## config.mk

```make
export PLATFORM = asap7
export DESIGN_NAME = fwd_hazard_ctrl
export DESIGN_NICKNAME = d
export VERILOG_FILES = /design/src/rtl/fwd_hazard_ctrl.sv
export SDC_FILE = /design/constraint.sdc
export NUM_CORES = 1
export LEC_CHECK = 0
export BUFFER_PORTS_ARGS = -buffer_cell BUFx2_ASAP7_75t_R
export CORE_ASPECT_RATIO = 0.8
export CORE_UTILIZATION = 59
export CORNER = BC
export DETAILED_ROUTE_END_ITERATION = 6
export PLACE_DENSITY = 0.86
export SETUP_SLACK_MARGIN = 10.0
export SLEW_MARGIN = 20
export SYNTH_ARGS = -nofsm -noshare
export SYNTH_HDL_FRONTEND = slang
export SYNTH_SLANG_ARGS = --single-unit
```

## constraint.sdc

```tcl
# times in ps, capacitances in fF
create_clock -name clk -period 380 [get_ports clk]
set_input_delay 19 -clock clk [delete_from_list [all_inputs] [get_ports clk]]
set_output_delay 19 -clock clk [all_outputs]
set_load 1 [all_outputs]
```

## src/rtl/fwd_hazard_ctrl.sv

```systemverilog
// Forwarding and load-use hazard controller for a 5-stage pipeline.
// Tracks destination info for the stages ahead of ID and drives registered ALU operand selects.
module fwd_hazard_ctrl #(
    parameter int REG_AW = 5,
    parameter int CNT_W  = 16
) (
    input  logic              clk,
    input  logic              reset,
    input  logic              ext_stall,
    input  logic              flush,
    input  logic              id_valid,
    input  logic [REG_AW-1:0] id_rs,
    input  logic [REG_AW-1:0] id_rt,
    input  logic              id_uses_rs,
    input  logic              id_uses_rt,
    input  logic [REG_AW-1:0] id_rd,
    input  logic              id_regwrite,
    input  logic              id_memread,
    output logic [1:0]        fwd_a,
    output logic [1:0]        fwd_b,
    output logic              pc_write,
    output logic              ifid_write,
    output logic              idex_bubble,
    output logic [CNT_W-1:0]  stall_count
);

    localparam logic [1:0] SEL_RF  = 2'b00;
    localparam logic [1:0] SEL_WB  = 2'b01;
    localparam logic [1:0] SEL_MEM = 2'b10;

    typedef enum logic [1:0] {
        ACT_ADV,
        ACT_HOLD,
        ACT_FLUSH,
        ACT_LU
    } act_e;

    // Only EX and MEM copies are kept: an instruction already in WB is never a forwarding source.
    logic [REG_AW-1:0] ex_rd_reg;
    logic              ex_rw_reg;
    logic              ex_mr_reg;
    logic [REG_AW-1:0] mem_rd_reg;
    logic              mem_rw_reg;
    logic [1:0]        fwd_a_reg;
    logic [1:0]        fwd_b_reg;
    logic [CNT_W-1:0]  stall_cnt_reg;

    logic [2*REG_AW-1:0] src_vec;
    logic [1:0]          used_vec;
    logic [1:0]          lu_hit;
    logic [3:0]          sel_next;
    logic                ex_is_load;
    logic                lu;
    act_e                act;

    assign src_vec    = {id_rt, id_rs};
    assign used_vec   = {id_uses_rt, id_uses_rs};
    assign ex_is_load = ex_mr_reg && ex_rw_reg && (ex_rd_reg != '0);

    genvar gi;
    generate
        for (gi = 0; gi < 2; gi++) begin : g_src
            logic [REG_AW-1:0] src;
            logic [1:0]        sel;

            assign src = src_vec[gi*REG_AW +: REG_AW];
            // ex_is_load already excludes r0, so a match here implies a non-zero source
            assign lu_hit[gi] = used_vec[gi] && ex_is_load && (src == ex_rd_reg);

            always_comb begin
                sel = SEL_RF;
                if (used_vec[gi] && (src != '0)) begin
                    if (ex_rw_reg && !ex_mr_reg && (ex_rd_reg == src)) begin
                        sel = SEL_MEM;
                    end else if (mem_rw_reg && (mem_rd_reg == src)) begin
                        sel = SEL_WB;
                    end
                end
            end

            assign sel_next[gi*2 +: 2] = sel;
        end
    endgenerate

    assign lu = id_valid && (|lu_hit);

    always_comb begin
        act = ACT_ADV;
        if (ext_stall) begin
            act = ACT_HOLD;
        end else if (flush) begin
            act = ACT_FLUSH;
        end else if (lu) begin
            act = ACT_LU;
        end
    end

    always_comb begin
        pc_write    = 1'b1;
        ifid_write  = 1'b1;
        idex_bubble = 1'b0;
        if (!reset) begin
            unique case (act)
                ACT_HOLD: begin
                    pc_write   = 1'b0;
                    ifid_write = 1'b0;
                end
                ACT_FLUSH: begin
                    idex_bubble = 1'b1;
                end
                ACT_LU: begin
                    pc_write    = 1'b0;
                    ifid_write  = 1'b0;
                    idex_bubble = 1'b1;
                end
                default: begin
                end
            endcase
        end
    end

    always_ff @(posedge clk) begin
        if (reset) begin
            ex_rd_reg     <= '0;
            ex_rw_reg     <= 1'b0;
            ex_mr_reg     <= 1'b0;
            mem_rd_reg    <= '0;
            mem_rw_reg    <= 1'b0;
            fwd_a_reg     <= SEL_RF;
            fwd_b_reg     <= SEL_RF;
            stall_cnt_reg <= '0;
        end else if (act != ACT_HOLD) begin
            mem_rd_reg <= ex_rd_reg;
            mem_rw_reg <= ex_rw_reg;
            if (act == ACT_ADV) begin
                ex_rd_reg <= id_rd;
                ex_rw_reg <= id_valid && id_regwrite;
                ex_mr_reg <= id_valid && id_memread;
                fwd_a_reg <= sel_next[1:0];
                fwd_b_reg <= sel_next[3:2];
            end else begin
                ex_rd_reg <= '0;
                ex_rw_reg <= 1'b0;
                ex_mr_reg <= 1'b0;
                fwd_a_reg <= SEL_RF;
                fwd_b_reg <= SEL_RF;
            end
            // A flush hides any coincident load-use, so only a real bubble is counted
            if ((act == ACT_LU) && (stall_cnt_reg != {CNT_W{1'b1}})) begin
                stall_cnt_reg <= stall_cnt_reg + 1'b1;
            end
        end
    end

    assign fwd_a       = fwd_a_reg;
    assign fwd_b       = fwd_b_reg;
    assign stall_count = stall_cnt_reg;

endmodule

```

==> out/qor.csv, run 1 <==
stage,metric,value,unit
clocking,clock sink total,33,
worst_hold_path,Hold Crit Class,input pin to flop,
global_routing,vias in the first global route,1805,
finish,Nets,276,
pwr,P_sw,0.0583,mW
clocking,CTS Root Buffer Type,BUFx2,
detailed_routing,antenna-violating nets left,0,
setup_path,CP top delay family,simple AND/OR/NAND/NOR gates,
timing,Tmin final,248,ps
finish,share of layout cells above drive strength 1,47.2,%
setup_path,Worst Path Buf+Inv,2,
timing,Fmax,4.04,GHz
floorplan,Die X,9.51,um
finish,Util after Layout,74.0,%
finish,final cell count without fillers,294,
timing,post-layout worst setup margin,132,ps
setup_path,Startpoint Class,flop,
floorplan,die area,76.1,sq um
setup_path,CP max-delay cell,DFFHQNx1,
detailed_routing,top sig layer,M5,
yosys,post-synthesis register bit count,33,
global_routing,largest net degree at the start of global routing,30,
yosys,adder-cell area share of the yosys netlist,0,%
global_routing,GRT Total Usage,7.91,%
floorplan,Cell Rows,21,
floorplan,Ports,47,
timing,"Hold Vio Cnt, Final",0,
pwr,Max VDD drop,2.48,mV
pwr,PwrDens,7670,mW/mm^2
finish,layout filler cell count,234,
timing,unrepaired setup endpoints after global routing,no,
setup_path,Setup CP Type,flop to primary output,
setup_path,Worst R2R Path Depth,6,
clocking,Worst-Skew Late Latency,36,ps
yosys,Yosys warnings,1,
detailed_routing,post-DR wirelength/cell,1.62,um
placed_design,Placer Congestion,0.554,
yosys,synth unique cells,32,
pwr,Net Sw Frac,24.3,%
timing,Post-Route Skew,2.74,ps
detailed_routing,routed length on M3,197,um
yosys,Compound-Gate Fraction of Synth Area,20.9,%
placed_design,placed cell count,281,
finish,max reg flops,16,
clocking,Resized cells post-CTS,0,
timing,worst slew pin tran,130,ps
pwr,sequential share of power,56.5,%
clocking,hold buffers post-CTS,6,
pwr,Clock power frac,28.6,%
timing,Slew headroom,59.5,%
detailed_routing,M2 wire length,203,um
clocking,# Post-CTS Setup Buffers,0,
setup_path,crit path DAT,229,ps
placed_design,dpl ws,135,ps
finish,area grow syn2layout,17.5,%
clocking,"Reg clk slew, reported paths",22,ps
detailed_routing,DR pass1 iterations,3,
yosys,Avg Inst Size Synth,0.130,sq um
timing,Final Cycle Share,65.2,%
yosys,sequential-to-total area share from yosys stat,36.2,%
timing,Setup Viol. Count Final,0,
setup_path,highest cell delay on the worst timing path,49,ps
clocking,CTS buffer count,5,
floorplan,die height,8.01,um
yosys,Netlist Area Pre-Place,26.6,sq um
clocking,H-tree Lvls,2,
floorplan,core footprint,42.3,sq um
pwr,combinational power share,14.8,%
setup_path,crit path max fanout,7,
yosys,syn_nets,228,
detailed_routing,vias per cell,6.72,
timing,Setup TNS,0,ps
setup_path,WP depth,7,
setup_path,Worst Path Required,361,ps
detailed_routing,DRC,0,
pwr,Int Power,0.182,mW
floorplan,Initial Util,63.0,%
outcome,outcome,completed,
detailed_routing,vias,1976,
detailed_routing,DR WL M4,52,um
placed_design,Final HPWL DP,376,um
timing,Worst Hold Slack,2.77,ps
finish,# diodes,0,
placed_design,buffers added on ports,46,
pwr,P_leak,20.1,nW
clocking,CTS tree,built,
detailed_routing,drt initial violations,42,
setup_path,worst-path cell chain,"XOR2x2, AND5x1, AOI22x1, OR2x2, INVx1, OA21x2, BUFx2",
yosys,xor/xnor share of the synthesized area,12.7,%
clocking,maximum clock path buffer count,2,
global_routing,first-pass GRT wire length,796,um
detailed_routing,final WL,476,um
timing,Slew Limit Fails,0,
setup_path,CP endpoint kind,primary output,
yosys,main combinational cell family by area after synthesis,simple AND/OR/NAND/NOR gates,
yosys,post-synthesis simple-gate area fraction,21.2,%
worst_hold_path,hold path depth,3,
yosys,Synth Instances,204,
run,Max Cap Viol,0,
global_routing,GR Overflow Total,0,
per-stage QoR:
stage	area, sq um	power [mW]
2_1_floorplan	26.6	0.166
3_3_place_gp	30.3	0.175
4_1_cts	31.3	0.241
5_1_grt	31.3	0.246
3_5_place_dp	30.3	0.175
6_report	31.3	0.240
cells in the final DEF, fill, tap and decap left out, types with 6 or more instances in the layout:
cell,synthesis,final
AND5x1,7,7
AO21x1,6,6
AO32x1,6,6
BUFx2,9,58
DFFHQNx1,33,33
INVx1,34,34
NAND2x1,7,7
OA211x2,16,16
OA21x2,6,6
OAI21x1,10,10
OR4x1,6,6
XOR2x2,20,20
metal layers:
layer	vias up	global-route usage [%]
M1	807	-
M2	1040	20.2
M3	103	12.7
M4	26	3.53
M5	0	2.86
M6	0	0
M7	-	0
tightest hold or removal path: stages:
cell and delay (ps):
BUFx2 10, BUFx2 16, AOI21x1 7
worst paths after layout:
check                    end  slack [ps]       startpoint
max reg2reg  stall_count[10]         136   stall_count[2]
max              idex_bubble         132     ex_rd_reg[2]
min          stall_count[15]           3            reset
min reg2reg  stall_count[15]          41  stall_count[15]
kinds of logic after synthesis:
family | Yosys count
AOI/OAI and AO/OA | 49
buffers and inverters | 45
xor gates and xnor gates | 21
and+or+nand+nor | 56
DFF | 33
power by group through the flow:
stage	Sequential, mW	Combinational, mW	Clock [mW]
6_report	0.136	0.0356	0.0687
2_1_floorplan	0.140	0.0253	0
3_5_place_dp	0.141	0.0340	0
5_1_grt	0.136	0.0369	0.0740
4_1_cts	0.136	0.0355	0.0700
3_3_place_gp	0.141	0.0339	0
synth_stat cells (all sizes together):
cell | number | share of area, %
OA211 | 16 | 7.0
NAND2 | 7 | 2.3
BUF | 11 | 3.5
XOR2 | 20 | 12
OR2 | 6 | 2.1
AOI22 | 1 | 0.55
AND2 | 4 | 1.3
OR5 | 2 | 0.88
OR4 | 7 | 2.7
AOI21 | 2 | 0.88
AO33 | 1 | 0.55
AND3 | 4 | 1.4
OR3 | 9 | 3.4
DFFHQN | 33 | 36
NOR3 | 2 | 1.2
NOR2 | 4 | 1.3
AND5 | 7 | 3.1
AO32 | 6 | 2.6
AO21 | 6 | 2.0
OAI21 | 10 | 4.4
AND4 | 4 | 1.5
AOI211 | 1 | 0.66
INV | 34 | 5.6
OA21 | 6 | 2.3
XNOR2 | 1 | 0.60
area by class of cell:
type	instances	area, sq um	share of cell area (%)
flip-flops and latches	33	9.62	30.8
multi-input cells	126	14.6	46.6
inverters	34	1.49	4.76
well taps	42	1.22	3.92
clock buffers	7	0.554	1.77
repair buffers	52	3.79	12.1
(Power assumes the default switching activity.)
==> inputs of run 2 (changes only) <==
Settings changed: CORE_UTILIZATION 59 to 49, PLACE_DENSITY 0.86 to 0.76.
Clock period 380 ps to 220 ps, I/O delays scaled along.
==> out/qor.csv, run 2 (synthesis gave the netlist of run 1 again) <==
stage,metric,value,unit
outcome,outcome,"finished, violations left",
outcome,failing checks,negative setup slack,
finish,max reg flops,16,
placed_design,Final HPWL DP,409,um
timing,Setup TNS,-87.6,ps
setup_path,CP endpoint kind,flop,
finish,Nets,311,
timing,unrepaired setup endpoints after global routing,yes,
finish,cell area after layout,35.4,sq um
global_routing,largest net degree at the start of global routing,20,
timing,worst slew pin tran,46.7,ps
detailed_routing,M2 wire length,218,um
timing,"Hold Vio Cnt, Final",0,
global_routing,GRT Total Usage,7.37,%
global_routing,GR Overflow Total,0,
detailed_routing,DR pass1 iterations,4,
run,Max Cap Viol,0,
timing,Setup Viol. Count Final,15,
timing,Tmin final,230,ps
global_routing,first-pass GRT wire length,833,um
clocking,maximum clock path buffer count,2,
timing,Slew headroom,85.4,%
detailed_routing,vias per cell,6.28,
worst_hold_path,hold path depth,3,
finish,Reg area,9.62,sq um
placed_design,buffers added on ports,46,
finish,share of layout cells above drive strength 1,54.5,%
finish,"commonest non-fill, non-tap cell in the layout",BUFx2,
clocking,CTS Root Buffer Type,BUFx2,
detailed_routing,DRC,0,
detailed_routing,DR WL M4,50,um
clocking,"Reg clk slew, reported paths",22,ps
detailed_routing,vias,2109,
floorplan,die area,87.9,sq um
setup_path,Setup CP Type,flop to flop,
pwr,"Power, Total",0.463,mW
pwr,Max VDD drop,2.78,mV
worst_hold_path,hold path start,id_memread,
timing,Slew Limit Fails,0,
finish,area grow syn2layout,33.1,%
finish,layout filler cell count,307,
finish,most frequent cells in the layout,"62 x BUFx2, 34 x INVx1, 33 x DFFHQNx1",
clocking,clock sink total,33,
placed_design,Post-DP Area,32.5,sq um
setup_path,RR Endpoint,stall_count[9],
setup_path,Startpoint Class,flop,
timing,Final Cycle Share,104,%
floorplan,Die X,10.2,um
floorplan,core footprint,53.2,sq um
setup_path,"setup slack, reg-to-reg",-10,ps
finish,# diodes,0,
detailed_routing,antenna-violating nets left,0,
worst_hold_path,Hold Crit Class,input pin to flop,
setup_path,Worst Path Required,246,ps
floorplan,Cell Rows,24,
setup_path,Worst R2R Start,ex_rd_reg[4],
detailed_routing,final WL,516,um
floorplan,Ports,47,
floorplan,die height,8.59,um
global_routing,vias in the first global route,1962,
clocking,Worst-Skew Late Latency,38,ps
finish,Multi-input gate area,14.9,sq um
worst_hold_path,WHS Endpoint,ex_mr_reg,
setup_path,crit path DAT,256,ps
detailed_routing,routed length on M3,219,um
detailed_routing,drt initial violations,29,
clocking,CTS tree,built,
pwr,P_leak,25.7,nW
detailed_routing,post-DR wirelength/cell,1.54,um
setup_path,crit path max fanout,7,
clocking,H-tree Lvls,2,
placed_design,Placer Congestion,0.538,
pwr,PwrDens,13100,mW/mm^2
floorplan,Initial Util,50.0,%
timing,Fmax,4.36,GHz
timing,post-layout worst setup margin,-9.52,ps
setup_path,Worst R2R Path Depth,9,
timing,Post-Route Skew,3.05,ps
clocking,CTS buffer count,5,
==> run 2: through the flow <==
| stage | util [%] | hold WS [ps] | worst slack [ps] | std cells |
|---|---|---|---|---|
| after global routing | 66.6 | 0.438 | -16.3 | 336 |
| after floorplan | - | 5.73 | -0.292 | 204 |
| after CTS | 65.5 | 2.37 | -10.9 | 334 |
| after global placement | 61.0 | 25.2 | 1.70 | 308 |
| after detailed placement | 61.0 | 25.5 | 0.365 | 308 |
| final | 66.6 | 2.55 | -9.52 | 336 |
==> run 2: metal layers <==
metal | part of all wire (%) | global-route usage [%] | up-vias
M7 | 0 | 0 | -
M6 | 0 | 0 | 0
M5 | 5.4 | 3.18 | 0
M4 | 9.7 | 2.58 | 34
M3 | 42 | 12.6 | 106
M2 | 42 | 17.9 | 1092
M1 | - | - | 877
==> run 2: timing repair <==
action,in CTS,in global routing
setup endpoints to repair,16,29
hold buffers,14,0
pin swaps,16,10
setup buffers,4,2
endpoints found under the hold margin,8,0
gates resized for setup,3,4
==> run 2: worst max-delay path by stage <==
stage | depth (start not counted) | slack (ps) | from | to
after floorplan | 7 | -0.3 | stall_count[0] | stall_count[13]
after global placement | 7 | 2 | ex_rd_reg[4] | stall_count[4]
after detailed placement | 7 | 0.4 | ex_rd_reg[4] | stall_count[4]
after CTS | 8 | -11 | ex_rd_reg[4] | idex_bubble
after global routing | 8 | -16 | ex_rd_reg[4] | idex_bubble
final | 9 | -10 | ex_rd_reg[4] | stall_count[9]
==> run 2: area by class of cell <==
| type | count | area share [%] |
|---|---|---|
| multi-input combinational | 126 | 42.0 |
| clock buffer | 8 | 2.35 |
| tap | 48 | 3.95 |
| sequential | 33 | 27.2 |
| inverter | 34 | 4.20 |
| timing repair buffer | 87 | 20.3 |
==> run 2: power breakdown <==
part | switching (mW) | leakage [nW] | internal [mW]
Clock | 0.0776 | 0.620 | 0.0829
Combinational | 0.0260 | 19.7 | 0.0426
Sequential | 0.00503 | 5.42 | 0.229
Total | 0.109 | 25.7 | 0.354
==> run 2: worst max-delay path, cell delays in order, from the launching register on <==
cell and delay, ps:
DFFHQNx1 48, BUFx3 19, XOR2x2 23, AND4x1 24
AOI22x1 10, BUFx3 16, OR3x2 30, BUFx6f 18
OA21x2 17, AOI211x1 11
==> inputs of run 3 (changes only) <==
--- a/config.mk
+++ b/config.mk
@@ -7,8 +7,9 @@
 export LEC_CHECK = 0
+export ABC_AREA = 1
 export BUFFER_PORTS_ARGS = -buffer_cell BUFx2_ASAP7_75t_R
 export CORE_ASPECT_RATIO = 0.8
-export CORE_UTILIZATION = 49
+export CORE_UTILIZATION = 51
 export CORNER = BC
 export DETAILED_ROUTE_END_ITERATION = 6
-export PLACE_DENSITY = 0.76
+export PLACE_DENSITY = 0.77
 export SETUP_SLACK_MARGIN = 10.0
--- a/constraint.sdc
+++ b/constraint.sdc
@@ -4,2 +4,2 @@
 set_output_delay 11 -clock clk [all_outputs]
-set_load 1 [all_outputs]
+set_load 0.5 [all_outputs]
==> out/qor.csv, run 3 <==
stage,metric,value,unit
outcome,outcome,completed,
yosys,Yosys warnings,1,
finish,area grow syn2layout,25.4,%
pwr,Max VDD drop,3.06,mV
floorplan,core footprint,63.3,sq um
global_routing,vias in the first global route,2268,
clocking,H-tree Lvls,2,
detailed_routing,DRC,0,
yosys,Synth Instances,256,
detailed_routing,vias,2405,
yosys,sequential-to-total area share from yosys stat,28.6,%
setup_path,Worst Path Required,209,ps
clocking,maximum clock path buffer count,2,
timing,unrepaired setup endpoints after global routing,yes,
timing,worst slew pin tran,70.8,ps
clocking,clock sink total,33,
pwr,"Power, Total",0.444,mW
finish,# diodes,0,
setup_path,crit path DAT,209,ps
placed_design,placed cell count,352,
finish,max reg flops,16,
placed_design,Post-DP Area,38.8,sq um
clocking,Worst-Skew Late Latency,38,ps
clocking,CTS tree,built,
finish,Nets,355,
clocking,CTS buffer count,5,
yosys,Synth async-reset ratio,0,%
detailed_routing,DR pass1 iterations,3,
yosys,synth unique cells,24,
floorplan,Ports,47,
placed_design,buffers added on ports,46,
pwr,Net Sw Frac,27.3,%
timing,Post-Route Skew,2.73,ps
timing,"Hold Vio Cnt, Final",0,
floorplan,Cell Rows,26,
setup_path,Startpoint Class,flop,
global_routing,first-pass GRT wire length,1000,um
finish,share of layout cells above drive strength 1,46.4,%
timing,Slew Limit Fails,0,
timing,Slew headroom,77.9,%
yosys,Avg Inst Size Synth,0.131,sq um
pwr,Int Power,0.323,mW
yosys,post-synthesis register bit count,33,
global_routing,GR Overflow Total,0,
pwr,P_leak,28.3,nW
yosys,list of most frequent post-synthesis cells,"34 x AOI21x1, 33 x DFFHQNx1, 27 x INVx1",
detailed_routing,antenna-violating nets left,0,
timing,Final Cycle Share,100,%
yosys,syn_nets,280,
finish,layout filler cell count,350,
timing,Fmax,4.55,GHz
floorplan,die area,103,sq um
timing,Worst Hold Slack,0.591,ps
detailed_routing,final WL,622,um
detailed_routing,drt initial violations,26,
clocking,CTS Root Buffer Type,BUFx2,
yosys,Synth area leaders,"DFFHQNx1 29%, AOI21x1 12%, XOR2x2 11%",
yosys,most common cell in the synthesized netlist,AOI21x1,
timing,Setup Viol. Count Final,0,
pwr,P_sw,0.121,mW
global_routing,largest net degree at the start of global routing,25,
finish,"commonest non-fill, non-tap cell in the layout",BUFx2,
placed_design,Placer Congestion,0.547,
worst_hold_path,Hold Crit Class,input pin to flop,
placed_design,Final HPWL DP,464,um
global_routing,GRT Total Usage,7.54,%
yosys,post-synth top area share,28.6,%
pwr,PwrDens,10500,mW/mm^2
yosys,most area-hungry cell type in the Yosys netlist,DFFHQNx1,
detailed_routing,post-DR wirelength/cell,1.62,um
setup_path,Setup CP Type,flop to primary output,
yosys,Netlist Area Pre-Place,33.7,sq um
timing,Tmin final,220,ps
finish,Util after Layout,66.7,%
finish,final cell count without fillers,384,
floorplan,Initial Util,53.2,%
pwr,combinational power share,19.4,%
clocking,"Reg clk slew, reported paths",21,ps
timing,post-layout worst setup margin,0.0315,ps
pwr,sequential share of power,52.8,%
floorplan,Die X,11.1,um
finish,cell area after layout,42.2,sq um
floorplan,die height,9.27,um
finish,most frequent cells in the layout,"60 x BUFx2, 34 x AOI21x1, 29 x DFFHQNx1",
detailed_routing,vias per cell,6.26,
pwr,Clock power frac,27.9,%
timing,Setup TNS,0,ps
yosys,Post-synth top flop,DFFHQNx1,
placed_design,dpl ws,7.89,ps
run,Max Cap Viol,0,
setup_path,crit path max fanout,4,
setup_path,CP endpoint kind,primary output,
run 3: changes by cell type after synthesis, sizes merged, moves of 7 or more:
cell,delta
AND5,-7
AOI21,+32
OAI21,+7
OA211,-15
NAND2,+17
NOR2,+14
NAND3,+18
OR3,-9
run 3: kinds of logic (layout without fill, tap and decap cells):
group	Yosys count	count (layout)	share of synthesized area, %
XOR/XNOR	31	31	14.8
AO/OA/AOI/OAI	64	64	21.3
buffers and inverters	40	116	6.50
AND/OR/NAND/NOR	88	88	28.9
flip-flops	33	33	28.6
run 3: per-layer routing:
metal | up-vias | global-route usage [%] | wire, um
M1 | 979 | - | -
M2 | 1275 | 18.2 | 264
M3 | 117 | 13.1 | 269
M4 | 34 | 2.24 | 53
M5 | 0 | 3.59 | 35
M6 | 0 | 0 | 0
M7 | - | 0 | 0
run 3: power by group through the flow:
stage / sequential, mW / clock (mW) / combinational (mW)
final: 0.235 / 0.124 / 0.0860
after detailed placement: 0.244 / 0 / 0.0752
after CTS: 0.235 / 0.126 / 0.0831
after floorplan: 0.243 / 0 / 0.0568
after global routing: 0.235 / 0.132 / 0.0893
after global placement: 0.244 / 0 / 0.0745
run 3: path summary, 6_finish.rpt:
| path | from | to | slack, ps | cells past startpoint |
|---|---|---|---|---|
| setup / recovery | ex_rd_reg[4] | idex_bubble | 0.03 | 8 |
| hold / removal | ext_stall | mem_rd_reg[4] | 0.6 | 2 |
| setup reg to reg | ex_rd_reg[0] | fwd_b[0] | 9 | 11 |
| hold reg to reg | mem_rd_reg[1] | mem_rd_reg[1] | 41 | 1 |
run 3: layout make-up:
class                           instances  area, sq um  area share (%)
Timing Repair Buffer                   80         6.53            15.5
Multi-Input combinational cell        183         22.6            53.6
Inverter                               28         1.25            2.97
Sequential cell                        33         9.68            22.9
Tap cell                               52         1.52            3.59
Clock buffer                            8        0.583            1.38
run 3: critical path, cell delays in order (launching register included):
cell and delay [ps]:
DFFHQNx2 50, XOR2x2 24, NAND2x1 8, NOR2x1 12, NAND3x1 14, AOI21x1 10, BUFx3 17, OA211x2 23
BUFx3 13
run 3: what timing repair did:
item,4_1_cts,5_1_grt
pin swaps,2,12
gates cloned,0,2
gates resized for setup,8,15
hold endpoints to repair,13,0
setup buffers,9,4
endpoints found under the setup margin,14,24
hold buffers,9,0
